**src/rtl/ic_req_arb_if.sv**
```systemverilog
// Signal bundle between the demand/prefetch requesters, the fetch arbiter and the icache.
// The arbiter uses the slave view; the surrounding requesters/icache use the master view.
interface ic_req_arb_if #(
    parameter int unsigned ADDR_W    = 32,
    parameter int unsigned ID_W      = 4,
    parameter int unsigned CL_BITS   = 512,
    parameter int unsigned MAX_OUTST = 4
);
    localparam int unsigned SLOT_W = $clog2(MAX_OUTST);

    logic                flush;

    logic                dm_req_valid;
    logic                dm_req_ready;
    logic [ID_W-1:0]     dm_req_id;
    logic [ADDR_W-1:0]   dm_req_addr;

    logic                pf_req_valid;
    logic                pf_req_ready;
    logic [ID_W-1:0]     pf_req_id;
    logic [ADDR_W-1:0]   pf_req_addr;

    logic                ic_req_valid;
    logic [SLOT_W-1:0]   ic_req_id;
    logic [ADDR_W-1:0]   ic_req_addr;

    logic                ic_rsp_valid;
    logic [SLOT_W-1:0]   ic_rsp_id;
    logic [CL_BITS-1:0]  ic_rsp_data;

    logic                dm_rsp_valid;
    logic [ID_W-1:0]     dm_rsp_id;
    logic [CL_BITS-1:0]  dm_rsp_data;

    logic                pf_rsp_valid;
    logic [ID_W-1:0]     pf_rsp_id;
    logic [CL_BITS-1:0]  pf_rsp_data;

    modport slave (
        input  flush,
        input  dm_req_valid, dm_req_id, dm_req_addr,
        output dm_req_ready,
        input  pf_req_valid, pf_req_id, pf_req_addr,
        output pf_req_ready,
        output ic_req_valid, ic_req_id, ic_req_addr,
        input  ic_rsp_valid, ic_rsp_id, ic_rsp_data,
        output dm_rsp_valid, dm_rsp_id, dm_rsp_data,
        output pf_rsp_valid, pf_rsp_id, pf_rsp_data
    );

    modport master (
        output flush,
        output dm_req_valid, dm_req_id, dm_req_addr,
        input  dm_req_ready,
        output pf_req_valid, pf_req_id, pf_req_addr,
        input  pf_req_ready,
        input  ic_req_valid, ic_req_id, ic_req_addr,
        output ic_rsp_valid, ic_rsp_id, ic_rsp_data,
        input  dm_rsp_valid, dm_rsp_id, dm_rsp_data,
        input  pf_rsp_valid, pf_rsp_id, pf_rsp_data
    );
endinterface

```
**src/rtl/ic_req_arb.sv**
```systemverilog
// Demand/prefetch fetch arbiter: tags each accepted request with a free slot index for the
// icache and routes each icache response back to its owner with the original id restored.
module ic_req_arb #(
    parameter int unsigned ADDR_W     = 32,
    parameter int unsigned ID_W       = 4,
    parameter int unsigned CL_BITS    = 512,
    parameter int unsigned MAX_OUTST  = 4,
    parameter int unsigned STARVE_LIM = 8
) (
    input logic         clk,
    input logic         reset,
    ic_req_arb_if.slave bus
);
    localparam int unsigned SLOT_W = $clog2(MAX_OUTST);

    typedef logic [SLOT_W-1:0] slot_t;

    // Slot table; owner bit set means the prefetch requester owns the slot.
    logic [MAX_OUTST-1:0] busy_q, busy_d;
    logic [MAX_OUTST-1:0] owner_q, owner_d;
    logic [MAX_OUTST-1:0] drop_q, drop_d;
    logic [ID_W-1:0]      id_q [MAX_OUTST];

    logic [7:0]           starve_q, starve_d;

    logic                 ic_req_valid_q;
    slot_t                ic_req_id_q;
    logic [ADDR_W-1:0]    ic_req_addr_q;

    logic                 dm_rsp_valid_q, dm_rsp_valid_d;
    logic [ID_W-1:0]      dm_rsp_id_q;
    logic [CL_BITS-1:0]   dm_rsp_data_q;
    logic                 pf_rsp_valid_q, pf_rsp_valid_d;
    logic [ID_W-1:0]      pf_rsp_id_q;
    logic [CL_BITS-1:0]   pf_rsp_data_q;

    logic                 have_free;
    slot_t                free_slot;
    logic                 starved;
    logic                 dm_win, pf_win;
    logic                 can_accept;
    logic                 dm_acc, pf_acc, acc;
    logic [ID_W-1:0]      acc_id;
    logic [ADDR_W-1:0]    acc_addr;
    slot_t                rsp_slot;
    logic                 rsp_hit, rsp_fwd;

    // Lowest-index free slot, judged on registered busy state only.
    always_comb begin
        have_free = 1'b0;
        free_slot = '0;
        for (int i = int'(MAX_OUTST) - 1; i >= 0; i--) begin
            if (!busy_q[i]) begin
                have_free = 1'b1;
                free_slot = slot_t'(i);
            end
        end
    end

    always_comb begin
        starved    = (starve_q == 8'(STARVE_LIM));
        pf_win     = bus.pf_req_valid & (~bus.dm_req_valid | starved);
        dm_win     = bus.dm_req_valid & ~pf_win;
        can_accept = reset & ~bus.flush & have_free;
        dm_acc     = dm_win & can_accept;
        pf_acc     = pf_win & can_accept;
        acc        = dm_acc | pf_acc;
        acc_id     = pf_acc ? bus.pf_req_id : bus.dm_req_id;
        acc_addr   = pf_acc ? bus.pf_req_addr : bus.dm_req_addr;
    end

    assign bus.dm_req_ready = dm_acc;
    assign bus.pf_req_ready = pf_acc;

    always_comb begin
        rsp_slot       = bus.ic_rsp_id;
        rsp_hit        = bus.ic_rsp_valid & busy_q[rsp_slot];
        rsp_fwd        = rsp_hit & ~drop_q[rsp_slot] & ~bus.flush;
        dm_rsp_valid_d = rsp_fwd & ~owner_q[rsp_slot];
        pf_rsp_valid_d = rsp_fwd & owner_q[rsp_slot];
    end

    // A flush can never coincide with an allocation, and a freed slot is never the one allocated,
    // so the order of these updates does not matter.
    always_comb begin
        busy_d  = busy_q;
        owner_d = owner_q;
        drop_d  = drop_q;
        if (bus.flush) begin
            drop_d = drop_q | busy_q;
        end
        if (rsp_hit) begin
            busy_d[rsp_slot] = 1'b0;
        end
        if (acc) begin
            busy_d[free_slot]  = 1'b1;
            owner_d[free_slot] = pf_acc;
            drop_d[free_slot]  = 1'b0;
        end
    end

    always_comb begin
        starve_d = starve_q;
        if (pf_acc) begin
            starve_d = '0;
        end else if (bus.pf_req_valid && !starved) begin
            starve_d = starve_q + 8'd1;
        end
    end

    always_ff @(posedge clk) begin
        if (!reset) begin
            busy_q         <= '0;
            owner_q        <= '0;
            drop_q         <= '0;
            starve_q       <= '0;
            ic_req_valid_q <= 1'b0;
            dm_rsp_valid_q <= 1'b0;
            pf_rsp_valid_q <= 1'b0;
        end else begin
            busy_q         <= busy_d;
            owner_q        <= owner_d;
            drop_q         <= drop_d;
            starve_q       <= starve_d;
            ic_req_valid_q <= acc;
            dm_rsp_valid_q <= dm_rsp_valid_d;
            pf_rsp_valid_q <= pf_rsp_valid_d;
        end
    end

    // Datapath registers load only with their qualifying valid and need no reset.
    always_ff @(posedge clk) begin
        if (acc) begin
            id_q[free_slot] <= acc_id;
            ic_req_id_q     <= free_slot;
            ic_req_addr_q   <= acc_addr;
        end
        if (dm_rsp_valid_d) begin
            dm_rsp_id_q   <= id_q[rsp_slot];
            dm_rsp_data_q <= bus.ic_rsp_data;
        end
        if (pf_rsp_valid_d) begin
            pf_rsp_id_q   <= id_q[rsp_slot];
            pf_rsp_data_q <= bus.ic_rsp_data;
        end
    end

    assign bus.ic_req_valid = ic_req_valid_q;
    assign bus.ic_req_id    = ic_req_id_q;
    assign bus.ic_req_addr  = ic_req_addr_q;
    assign bus.dm_rsp_valid = dm_rsp_valid_q;
    assign bus.dm_rsp_id    = dm_rsp_id_q;
    assign bus.dm_rsp_data  = dm_rsp_data_q;
    assign bus.pf_rsp_valid = pf_rsp_valid_q;
    assign bus.pf_rsp_id    = pf_rsp_id_q;
    assign bus.pf_rsp_data  = pf_rsp_data_q;

    rsp_to_idle_slot: assert property (
        @(posedge clk) disable iff (!reset) bus.ic_rsp_valid |-> busy_q[bus.ic_rsp_id]
    ) else $error("ic_req_arb: icache response for idle slot %0d", bus.ic_rsp_id);

endmodule

```
**src/flat_wrapper.sv**
```systemverilog
// flat-port wrapper written by rule: the top's interface ports become plain ports
module ic_req_arb_flat 
#(
    parameter int unsigned ADDR_W     = 32,
    parameter int unsigned ID_W       = 4,
    parameter int unsigned CL_BITS    = 512,
    parameter int unsigned MAX_OUTST  = 4,
    parameter int unsigned STARVE_LIM = 8
)
  (clk, reset, bus_flush, bus_dm_req_valid, bus_dm_req_id, bus_dm_req_addr, bus_dm_req_ready, bus_pf_req_valid, bus_pf_req_id, bus_pf_req_addr, bus_pf_req_ready, bus_ic_req_valid, bus_ic_req_id, bus_ic_req_addr, bus_ic_rsp_valid, bus_ic_rsp_id, bus_ic_rsp_data, bus_dm_rsp_valid, bus_dm_rsp_id, bus_dm_rsp_data, bus_pf_rsp_valid, bus_pf_rsp_id, bus_pf_rsp_data);
  ic_req_arb_if #(.ADDR_W(ADDR_W), .ID_W(ID_W), .CL_BITS(CL_BITS), .MAX_OUTST(MAX_OUTST)) bus_i ();
  input logic clk;
  input logic reset;
  input wire logic [$bits(bus_i.flush)-1:0] bus_flush;
  input wire logic [$bits(bus_i.dm_req_valid)-1:0] bus_dm_req_valid;
  input wire logic [$bits(bus_i.dm_req_id)-1:0] bus_dm_req_id;
  input wire logic [$bits(bus_i.dm_req_addr)-1:0] bus_dm_req_addr;
  output wire logic [$bits(bus_i.dm_req_ready)-1:0] bus_dm_req_ready;
  input wire logic [$bits(bus_i.pf_req_valid)-1:0] bus_pf_req_valid;
  input wire logic [$bits(bus_i.pf_req_id)-1:0] bus_pf_req_id;
  input wire logic [$bits(bus_i.pf_req_addr)-1:0] bus_pf_req_addr;
  output wire logic [$bits(bus_i.pf_req_ready)-1:0] bus_pf_req_ready;
  output wire logic [$bits(bus_i.ic_req_valid)-1:0] bus_ic_req_valid;
  output wire logic [$bits(bus_i.ic_req_id)-1:0] bus_ic_req_id;
  output wire logic [$bits(bus_i.ic_req_addr)-1:0] bus_ic_req_addr;
  input wire logic [$bits(bus_i.ic_rsp_valid)-1:0] bus_ic_rsp_valid;
  input wire logic [$bits(bus_i.ic_rsp_id)-1:0] bus_ic_rsp_id;
  input wire logic [$bits(bus_i.ic_rsp_data)-1:0] bus_ic_rsp_data;
  output wire logic [$bits(bus_i.dm_rsp_valid)-1:0] bus_dm_rsp_valid;
  output wire logic [$bits(bus_i.dm_rsp_id)-1:0] bus_dm_rsp_id;
  output wire logic [$bits(bus_i.dm_rsp_data)-1:0] bus_dm_rsp_data;
  output wire logic [$bits(bus_i.pf_rsp_valid)-1:0] bus_pf_rsp_valid;
  output wire logic [$bits(bus_i.pf_rsp_id)-1:0] bus_pf_rsp_id;
  output wire logic [$bits(bus_i.pf_rsp_data)-1:0] bus_pf_rsp_data;
  assign bus_i.flush = bus_flush;
  assign bus_i.dm_req_valid = bus_dm_req_valid;
  assign bus_i.dm_req_id = bus_dm_req_id;
  assign bus_i.dm_req_addr = bus_dm_req_addr;
  assign bus_dm_req_ready = bus_i.dm_req_ready;
  assign bus_i.pf_req_valid = bus_pf_req_valid;
  assign bus_i.pf_req_id = bus_pf_req_id;
  assign bus_i.pf_req_addr = bus_pf_req_addr;
  assign bus_pf_req_ready = bus_i.pf_req_ready;
  assign bus_ic_req_valid = bus_i.ic_req_valid;
  assign bus_ic_req_id = bus_i.ic_req_id;
  assign bus_ic_req_addr = bus_i.ic_req_addr;
  assign bus_i.ic_rsp_valid = bus_ic_rsp_valid;
  assign bus_i.ic_rsp_id = bus_ic_rsp_id;
  assign bus_i.ic_rsp_data = bus_ic_rsp_data;
  assign bus_dm_rsp_valid = bus_i.dm_rsp_valid;
  assign bus_dm_rsp_id = bus_i.dm_rsp_id;
  assign bus_dm_rsp_data = bus_i.dm_rsp_data;
  assign bus_pf_rsp_valid = bus_i.pf_rsp_valid;
  assign bus_pf_rsp_id = bus_i.pf_rsp_id;
  assign bus_pf_rsp_data = bus_i.pf_rsp_data;
  ic_req_arb #(.ADDR_W(ADDR_W), .ID_W(ID_W), .CL_BITS(CL_BITS), .MAX_OUTST(MAX_OUTST), .STARVE_LIM(STARVE_LIM)) u_core (.clk(clk), .reset(reset), .bus(bus_i));
endmodule
```
**config.mk**
```make
export PLATFORM = asap7
export DESIGN_NAME = ic_req_arb_flat
export DESIGN_NICKNAME = d
export VERILOG_FILES = /design/src/rtl/ic_req_arb_if.sv /design/src/rtl/ic_req_arb.sv /design/src/flat_wrapper.sv
export SDC_FILE = /design/constraint.sdc
export NUM_CORES = 1
export LEC_CHECK = 0
export ABC_CLOCK_PERIOD_IN_PS = 575
export BUFFER_PORTS_ARGS = -buffer_cell BUFx4_ASAP7_75t_R
export CORE_AREA = 1 1 55.7 55.9
export CORNER = WC
export CTS_CLUSTER_DIAMETER = 5
export DETAILED_ROUTE_END_ITERATION = 6
export DIE_AREA = 0 0 56.7 56.9
export GPL_TIMING_DRIVEN = 1
export HOLD_SLACK_MARGIN = 8.0
export MAX_ROUTING_LAYER = M5
export PLACE_DENSITY = 0.53
export SKIP_CTS_REPAIR_TIMING = 1
export SYNTH_ARGS = -nofsm -noshare
export SYNTH_HDL_FRONTEND = slang
export SYNTH_SLANG_ARGS = --single-unit
```
**constraint.sdc**
```tcl
# times in ps, capacitances in fF
create_clock -name clk -period 575 [get_ports clk]
set_input_delay 57.5 -clock clk [delete_from_list [all_inputs] [get_ports clk]]
set_output_delay 57.5 -clock clk [all_outputs]
set_load 5 [all_outputs]
```
**asap7_excerpts/config.mk**
```make
# Some lines of asap7/config.mk
# The design's config.mk overrides what is set with ?=.
export DONT_USE_CELLS          = *x1p*_ASAP7* *xp*_ASAP7*
export DONT_USE_CELLS          += SDF* ICG*
export IO_PLACER_H             ?= M4
export IO_PLACER_V             ?= M5
export PLACE_DENSITY ?= 0.60
export MIN_ROUTING_LAYER       ?= M2
export MIN_CLK_ROUTING_LAYER   ?= M4
export MAX_ROUTING_LAYER       ?= M7
```
**asap7_excerpts/tech.lef**
```lef
# Some lines of asap7/lef/asap7_tech_1x_201209.lef
LAYER M2
  TYPE ROUTING ;
  DIRECTION HORIZONTAL ;
  WIDTH 0.018 ;
  PITCH 0.045 0.036 ;
END M2
LAYER M3
  TYPE ROUTING ;
  DIRECTION VERTICAL ;
  PITCH 0.036 ;
  WIDTH 0.018 ;
END M3
LAYER M4
  TYPE ROUTING ;
  DIRECTION HORIZONTAL ;
  PITCH 0.048 ;
  WIDTH 0.024 ;
END M4
LAYER M5
  TYPE ROUTING ;
  DIRECTION VERTICAL ;
  PITCH 0.048 ;
  WIDTH 0.024 ;
END M5
LAYER M6
  TYPE ROUTING ;
  DIRECTION HORIZONTAL ;
  PITCH 0.064 ;
  WIDTH 0.032 ;
END M6
LAYER M7
  TYPE ROUTING ;
  DIRECTION VERTICAL ;
  PITCH 0.064 ;
  WIDTH 0.032 ;
  TYPE ROUTING ;
  DIRECTION VERTICAL ;
END M7
# Some lines of asap7/lef/asap7sc7p5t_28_R_1x_220121a.lef
SITE asap7sc7p5t
  CLASS CORE ;
  SIZE 0.054 BY 0.270 ;
END asap7sc7p5t
```
**asap7_excerpts/setRC.tcl**
```tcl
# Some lines of asap7/setRC.tcl
# Resistance in kohm and capacitance in fF, per um of wire. Final timing uses extracted values instead.
set_layer_rc -layer M2 -resistance 4.62311E-02 -capacitance 1.84542E-01
set_layer_rc -layer M3 -resistance 3.63251E-02 -capacitance 1.53955E-01
set_layer_rc -layer M4 -resistance 2.03083E-02 -capacitance 1.89434E-01
set_layer_rc -layer M5 -resistance 1.93005E-02 -capacitance 1.71593E-01
set_layer_rc -layer M6 -resistance 1.18619E-02 -capacitance 1.76146E-01
set_layer_rc -layer M7 -resistance 1.25311E-02 -capacitance 1.47030E-01
set_wire_rc -signal -resistance 3.23151E-02 -capacitance 1.73323E-01
set_wire_rc -clock -resistance 5.13971E-02 -capacitance 1.44549E-01
```
**asap7_excerpts/cells.lib**
```liberty
/* Parts of the Liberty data used for synthesis and timing (excerpt, values as in the source).
   Cells: for some kinds of gate, the type with the most total area after synthesis. Some cells of
   the worst setup path after layout are included. Delay tables are given for some arcs of that
   path, cut to the rows and columns near its slews and loads. Where several tables fit an arc's
   edges, the slowest sets its delay; tables that set no delay on this path are left out. The other
   tables are samples, cut to their first index points. All files have the units and conditions of
   the first. Everything else is left out. */
/* asap7/lib/NLDM/asap7sc7p5t_AO_RVT_SS_nldm_211120.lib.gz */
library (asap7sc7p5t_AO_RVT_SS_nldm_211120) {
  delay_model : table_lookup;
  capacitive_load_unit (1,ff);
  leakage_power_unit : "1pW";
  time_unit : "1ps";
  voltage_unit : "1V";
  input_threshold_pct_fall : 50;
  input_threshold_pct_rise : 50;
  nom_temperature : 100;
  nom_voltage : 0.63;
  output_threshold_pct_fall : 50;
  output_threshold_pct_rise : 50;
  slew_lower_threshold_pct_fall : 10;
  slew_lower_threshold_pct_rise : 10;
  slew_upper_threshold_pct_fall : 90;
  slew_upper_threshold_pct_rise : 90;
  operating_conditions (PVT_0P63V_100C) {
    process : 1;
    temperature : 100;
    voltage : 0.63;
  }
  lu_table_template (delay_template_7x7_x1) {
    variable_1 : input_net_transition;
    variable_2 : total_output_net_capacitance;
  }
  cell (AO21x1_ASAP7_75t_R) {
    area : 0.08748;
    pin (Y) {
      direction : output;
      function : "(A1 * A2) + (B)";
      timing () {
        related_pin : "B";
        timing_sense : positive_unate;
        timing_type : combinational;
        when : "(!A1 * A2)";
        cell_rise (delay_template_7x7_x1) {
          index_1 ("10, 20");
          index_2 ("0.72, 1.44");
          values ( \
            "21.4816, 26.4092", \
            "25.0036, 29.9268" \
          );
        }
      }
    }
    pin (A1) {
      direction : input;
      capacitance : 0.514506;
    }
    pin (A2) {
      direction : input;
      capacitance : 0.528252;
    }
    pin (B) {
      direction : input;
      capacitance : 0.529141;
    }
  }
}
/* asap7/lib/NLDM/asap7sc7p5t_INVBUF_RVT_SS_nldm_220122.lib.gz */
library (asap7sc7p5t_INVBUF_RVT_SS_nldm_211120) {
  lu_table_template (delay_template_7x7_x1) {
    variable_1 : input_net_transition;
    variable_2 : total_output_net_capacitance;
  }
  cell (BUFx5_ASAP7_75t_R) {
    area : 0.11664;
    pin (Y) {
      direction : output;
      function : "A";
      timing () {
        related_pin : "A";
        timing_sense : positive_unate;
        timing_type : combinational;
        cell_rise (delay_template_7x7_x1) {
          index_1 ("40, 80");
          index_2 ("11.52, 23.04");
          values ( \
            "54.3729, 69.5564", \
            "66.8508, 82.1981" \
          );
        }
      }
    }
    pin (A) {
      direction : input;
      capacitance : 0.587514;
    }
  }
}
/* asap7/lib/NLDM/asap7sc7p5t_OA_RVT_SS_nldm_211120.lib.gz */
library (asap7sc7p5t_OA_RVT_SS_nldm_211120) {
  lu_table_template (delay_template_7x7_x1) {
    variable_1 : input_net_transition;
    variable_2 : total_output_net_capacitance;
  }
  power_lut_template (power_template_7x7_x1) {
    variable_1 : input_transition_time;
    variable_2 : total_output_net_capacitance;
  }
  cell (OA211x2_ASAP7_75t_R) {
    area : 0.11664;
    pin (Y) {
      direction : output;
      function : "(A1 * B * C) + (A2 * B * C)";
      timing () {
        related_pin : "C";
        timing_sense : positive_unate;
        timing_type : combinational;
        when : "(A1 * !A2 * B)";
        cell_rise (delay_template_7x7_x1) {
          index_1 ("10, 20, 40");
          index_2 ("1.44, 2.88");
          values ( \
            "40.7108, 47.2193", \
            "42.9382, 49.4566", \
            "46.8606, 53.3155" \
          );
        }
      }
    }
    pin (A1) {
      direction : input;
      capacitance : 0.452518;
    }
    pin (A2) {
      direction : input;
      capacitance : 0.481403;
    }
    pin (B) {
      direction : input;
      capacitance : 0.364942;
    }
    pin (C) {
      direction : input;
      capacitance : 0.375156;
    }
  }
  cell (OA21x2_ASAP7_75t_R) {
    area : 0.10206;
    leakage_power () {
      value : 2495.68;
    }
    pin (Y) {
      direction : output;
      function : "(A1 * B) + (A2 * B)";
      internal_power () {
        related_pin : "B";
        when : "(!A1 * A2)";
        rise_power (power_template_7x7_x1) {
          index_1 ("5, 10");
          index_2 ("1.44, 2.88");
          values ( \
            "0.137654, 0.143701", \
            "0.135728, 0.141562" \
          );
        }
      }
    }
    pin (A1) {
      direction : input;
      capacitance : 0.513005;
    }
    pin (A2) {
      direction : input;
      capacitance : 0.542924;
    }
    pin (B) {
      direction : input;
      capacitance : 0.531608;
    }
  }
}
/* asap7/lib/NLDM/asap7sc7p5t_SEQ_RVT_SS_nldm_220123.lib */
library (asap7sc7p5t_SEQ_RVT_SS_nldm_220123) {
  lu_table_template (delay_template_7x7) {
    variable_1 : input_net_transition;
    variable_2 : total_output_net_capacitance;
  }
  power_lut_template (passive_power_template_7x1) {
    variable_1 : input_transition_time;
  }
  cell (DFFHQNx1_ASAP7_75t_R) {
    area : 0.2916;
    leakage_power () {
      value : 3148.24;
    }
    pin (QN) {
      direction : output;
      function : "IQN";
      timing () {
        related_pin : "CLK";
        timing_sense : non_unate;
        timing_type : rising_edge;
        cell_fall (delay_template_7x7) {
          index_1 ("10, 20");
          index_2 ("1.44, 2.88, 5.76");
          values ( \
            "79.0601, 92.1511, 111.196", \
            "82.6789, 95.7604, 114.813" \
          );
        }
      }
    }
    pin (CLK) {
      direction : input;
      capacitance : 0.446638;
      internal_power () {
        when : "(!D * !QN)";
        fall_power (passive_power_template_7x1) {
          index_1 ("5, 10, 20");
          values ( \
            "0.451302, 0.449199, 0.445102" \
          );
        }
      }
    }
    pin (D) {
      direction : input;
      capacitance : 0.524726;
    }
    ff (IQN,IQNN) {
      clocked_on : "CLK";
      next_state : "!D";
    }
  }
}
/* asap7/lib/NLDM/asap7sc7p5t_SIMPLE_RVT_SS_nldm_211120.lib.gz */
library (asap7sc7p5t_SIMPLE_RVT_SS_nldm_211120) {
  lu_table_template (delay_template_7x7_x1) {
    variable_1 : input_net_transition;
    variable_2 : total_output_net_capacitance;
  }
  cell (AND4x1_ASAP7_75t_R) {
    area : 0.10206;
    leakage_power () {
      value : 1383.4;
    }
    pin (Y) {
      direction : output;
      function : "(A * B * C * D)";
      timing () {
        related_pin : "B";
        timing_sense : positive_unate;
        timing_type : combinational;
        cell_rise (delay_template_7x7_x1) {
          index_1 ("160, 320");
          index_2 ("0.72, 1.44, 2.88");
          values ( \
            "70.1957, 77.0123, 88.434", \
            "89.2526, 96.5832, 108.334" \
          );
        }
      }
    }
    pin (A) {
      direction : input;
      capacitance : 0.553061;
    }
    pin (B) {
      direction : input;
      capacitance : 0.510941;
    }
    pin (C) {
      direction : input;
      capacitance : 0.507309;
    }
    pin (D) {
      direction : input;
      capacitance : 0.526481;
    }
  }
  cell (NAND2x1_ASAP7_75t_R) {
    area : 0.08748;
    pin (Y) {
      direction : output;
      function : "(!A) + (!B)";
      timing () {
        related_pin : "A";
        timing_sense : negative_unate;
        timing_type : combinational;
        cell_rise (delay_template_7x7_x1) {
          index_1 ("10, 20, 40");
          index_2 ("0.72, 1.44");
          values ( \
            "16.7544, 21.5823", \
            "20.3222, 25.1208", \
            "27.0473, 32.5429" \
          );
        }
      }
    }
    pin (A) {
      direction : input;
      capacitance : 0.924899;
    }
    pin (B) {
      direction : input;
      capacitance : 0.924444;
    }
  }
  cell (OR4x1_ASAP7_75t_R) {
    area : 0.10206;
    leakage_power () {
      value : 1032.95;
    }
    pin (Y) {
      direction : output;
      function : "(A) + (B) + (C) + (D)";
    }
    pin (A) {
      direction : input;
      capacitance : 0.553988;
    }
    pin (B) {
      direction : input;
      capacitance : 0.50988;
    }
    pin (C) {
      direction : input;
      capacitance : 0.505853;
    }
    pin (D) {
      direction : input;
      capacitance : 0.524946;
    }
  }
}
```
# Cells and area after synthesis, for the excerpt's cell types
# synth_cells_by_type
cell_type	count	total_area_um2
DFFHQNx1	1105	322.218
OA21x2	533	54.398
AND4x1	518	52.867
OR4x1	516	52.663
AO21x1	531	46.452
NAND2x1	23	2.012
OA211x2	7	0.816
types not in the excerpt (23)	1731	106.070
all cells	4964	637.496

# Slew, load and delay along the final worst setup path
# With extracted wires. A load is pins plus wire; the timer also models wire resistance, so a delay can differ from the table's value at that load.
# layout_path_start
path_type	register to register
launch_clock_arrival_ps	156.0
# layout_arcs
cell_type	pins	edges	input_wire_delay_ps	input_transition_ps	load_fF	arc_delay_ps	t_out_ps
DFFHQNx1	CLK -> QN	rise -> fall	0.0	15.0	2.07	86.5	242.4
BUFx3	A -> Y	fall -> fall	0.2	47.5	1.08	38.2	280.8
NAND2x1	A -> Y	fall -> rise	0.1	12.4	0.44	15.7	296.6
OA211x2	C -> Y	rise -> rise	0.0	16.9	2.42	46.6	343.2
AO21x2	B -> Y	rise -> rise	0.1	29.4	4.78	41.9	385.3
BUFx5	A -> Y	rise -> rise	0.4	43.0	17.86	53.6	439.2
BUFx6f	A -> Y	rise -> rise	22.0	93.4	57.60	93.3	554.5
AND4x1	B -> Y	rise -> rise	25.8	176.1	0.77	72.6	652.9
BUFx2	A -> Y	rise -> rise	0.1	26.9	1.07	30.9	683.8
AO21x1	B -> Y	rise -> rise	0.1	14.3	0.83	23.7	707.7
# layout_path_end
arrival_time_ps	707.7
required_time_ps	711.6
setup_slack_ps	3.9

==> results_dict.tcl <==
set metrics [dict create \
    status "finished, violations left" \
    violations "negative hold slack" \
    coreArea_um2 3000 \
    clockPowerShare 0.427 \
    critPathArrivalTime_ps 708 \
    dieWidth_um 56.7 \
    drtIter0Drc 1360 \
    final_common_cell "BUFx4" \
    seq_power_share 0.272 \
    fin_skew_ps 13.6 \
    p_comb_frac 0.301 \
    leakagePower_nw 14700 \
    dp_slack_ps 11.1 \
    clock_latency_ps 159 \
    fin_util 0.345 \
    drc 0 \
    r2r_start "u_core.busy_q[3]" \
    nets 8619 \
    setup_ws_ps 3.88 \
    required_ps 712 \
    floorplan.initialDensity 0.213 \
    regToRegSetupSlack_ps 4 \
    cp_cell_sequence "BUFx3 -> NAND2x1 -> OA211x2 -> AO21x2 -> BUFx5 -> BUFx6f -> AND4x1 -> BUFx2 -> AO21x1" \
    crit_slowest_cell "BUFx6f" \
    wl_m3_um 13700 \
    hold_viol 89 \
    drive_above_1_share 0.523 \
    finalSetupViolations 0 \
    route.m4.wl_um 5040 \
    switching_share 0.293 \
    ys_types 30 \
    wl_um 31400 \
    gr-total-overflow 0 \
    cts_inserted_buffers 196 \
    syn_avg_cell_area_um2 0.128 \
    clock_sinks 1105 \
    min_delay_path_depth 3 \
    p_int_w 0.00720 \
    dr.max_layer_used "M5" \
    fmax_mhz 1750 \
    r2r_cells 9 \
    worstMarginPinSlew_ps 212 \
    syn-num-nets 5556 \
    p_sw_w 0.00298 \
    power.total_w 0.0102 \
    path_buf_inv 4 \
    finalCritPeriodShare 0.993 \
    vias_per_cell 7.31 \
    grt_max_degree 83 \
    crit_family "buffers and inverters" \
    wl_per_cell_um 3.56 \
    power_density_nw_per_um2 9880 \
    slew_viol_final 0 \
    port-buffer-count 1662 \
    vdd_drop_max_v 0.00521 \
    antenna_cells 0 \
    r2r-end "u_core.bus.pf_rsp_data[278]" \
    endpoint_kind "flip-flop" \
    ys_seq_area_frac 0.505 \
    die-area_um2 3230 \
    max-clock-path-buffers 4 \
    maxSlewHeadroom 0.339 \
    tns_ps 0 \
    max_stage_delay_ps 93 \
    grt_pass1_vias 48900 \
    synth.yosys.warnings 1 \
    min_period_ps 571 \
    ys_ff_latch 1105 \
    final_cell_mix "BUFx4 (1661), BUFx2 (1550), DFFHQNx1 (1105), INVx1 (1093), OA21x2 (533)" \
    fp.dieH_um 56.9 \
    dr.pass1.iters 5 \
    hpwl_um 23900 \
    ant_nets 0 \
    synthCells 4964 \
    vias 64300 \
    start_kind "flip-flop" \
    critical_path_class "flip-flop to flip-flop" \
    grt.total_usage 0.137 \
    cp_max_fo 82 \
    synth_area_um2 637 \
    hp-class "input port to flip-flop" \
    synthToLayoutAreaGrowth_pct 61.9 \
    clockRootBuffer "BUFx16f" \
    wl_m2_um 10400 \
    hp-start "bus_ic_rsp_data[429]" \
    clkTransAtPathRegs_ps 16 \
    pin_count 1663 \
    place.gp.congestion 0.708 \
    cap_violations 0 \
    cts_htree_levels 4 \
    grt_pass1_wl_um 38900 \
    cts_tree "done" \
    holdWs_ps -25.3 \
    min_to "u_core.bus.pf_rsp_data[429]" \
    core.rowCount 203 \
]
[how the worst max path moves through the flow]
stage,cells after the start,slack [ps],endpoint,from
4_1_cts,5,-72,bus_dm_req_ready,u_core.busy_q[1]
6_report,9,4,u_core.bus.pf_rsp_data[278],u_core.busy_q[3]
5_1_grt,6,-0.9,bus_pf_req_ready,u_core.busy_q[2]
3_5_place_dp,9,11,u_core.bus.pf_rsp_data[361],bus_ic_rsp_id[0]
2_1_floorplan,9,106,u_core.bus.pf_rsp_data[400],u_core.busy_q[3]
3_3_place_gp,9,10,u_core.bus.pf_rsp_data[361],bus_ic_rsp_id[0]
[cells by family (layout without fill, tap and decap cells)]
logic type | Yosys count | count (layout) | share of synthesized area
xor gates and xnor gates | 3 | 3 | 0.000755
DFF | 1105 | 1105 | 0.505
and+or+nand+nor | 1143 | 1143 | 0.181
buffers and inverters | 1572 | 4800 | 0.138
AOI/OAI and AO/OA | 1141 | 1141 | 0.175
[state kept, by name, indices dropped and copies added, names as in the netlist]
| name | cells |
|---|---|
| u_core.bus.dm_rsp_id | 4 |
| u_core.bus.dm_rsp_data | 512 |
| u_core.bus.pf_rsp_data | 512 |
| u_core.starve_q | 8 |
| u_core.drop_q | 4 |
| u_core.bus.ic_req_valid | 1 |
| u_core.bus.dm_rsp_valid | 1 |
| u_core.bus.pf_rsp_valid | 1 |
| u_core.owner_q | 4 |
| u_core.busy_q | 4 |
| u_core.bus.ic_req_addr | 32 |
| u_core.bus.pf_rsp_id | 4 |
| u_core.id_q | 16 |
| u_core.bus.ic_req_id | 2 |
[through the flow]
stage          cell area, um2  std cells
3_3_place_gp              807       6963
4_1_cts                   924       7326
3_5_place_dp              807       6963
6_report                 1030       8803
5_1_grt                  1030       8803
2_1_floorplan             637       4964
[synth_stat cells]
library cell | n | share of area
DFFHQNx1 | 1105 | 0.51
INVx1 | 1094 | 0.075
OA21x2 | 533 | 0.085
AO21x1 | 531 | 0.073
AND4x1 | 518 | 0.083
OR4x1 | 516 | 0.083
BUFx2 | 401 | 0.046
BUFx3 | 49 | 0.0067
NOR2x1 | 41 | 0.0056
AO221x1 | 32 | 0.0073
NAND2x1 | 23 | 0.0032
BUFx12f | 22 | 0.0091
AND3x1 | 17 | 0.0023
AND2x2 | 15 | 0.0021
AOI21x1 | 15 | 0.0027
AO32x1 | 8 | 0.0015
OAI21x1 | 8 | 0.0015
OA211x2 | 7 | 0.0013
BUFx6f | 6 | 0.0014
OR2x2 | 5 | 0.00069
NAND3x1 | 3 | 0.00075
OA31x2 | 3 | 0.0010
XOR2x2 | 3 | 0.00075
AOI211x1 | 2 | 0.00055
OR3x1 | 2 | 0.00027
AND5x1 | 1 | 0.00018
AO31x2 | 1 | 0.00037
NOR3x1 | 1 | 0.00025
OA222x2 | 1 | 0.00027
OR5x1 | 1 | 0.00018
[layer usage]
metal / track usage / up-vias
M5: 0.0505 / 0
M7: - / -
M6: - / 0
M3: 0.185 / 5617
M2: 0.211 / 34300
M4: 0.0760 / 1439
M1: - / 22900
[power groups by stage]
stage | clock network, W | logic (W) | registers, W
2_1_floorplan | 0 | 0.00174 | 0.00280
3_3_place_gp | 0 | 0.00293 | 0.00282
3_5_place_dp | 0 | 0.00293 | 0.00282
4_1_cts | 0.00437 | 0.00294 | 0.00277
5_1_grt | 0.00446 | 0.00316 | 0.00279
6_report | 0.00436 | 0.00307 | 0.00277
[tightest hold or removal path, stage by stage]
cell	delay [ps]
BUFx4	37
AND4x1	29
AO21x1	29
[area by class of cell]
type	count	area (um2)
fillers	13200	1960
well taps	611	17.8
repair buffers	3343	299
clock buffers	284	104
inverters	1094	47.9
clock inverters	79	13.6
multi-input cells	2287	228
flip-flops and latches	1105	322
No activity file was read; power rests on OpenSTA's default activity.
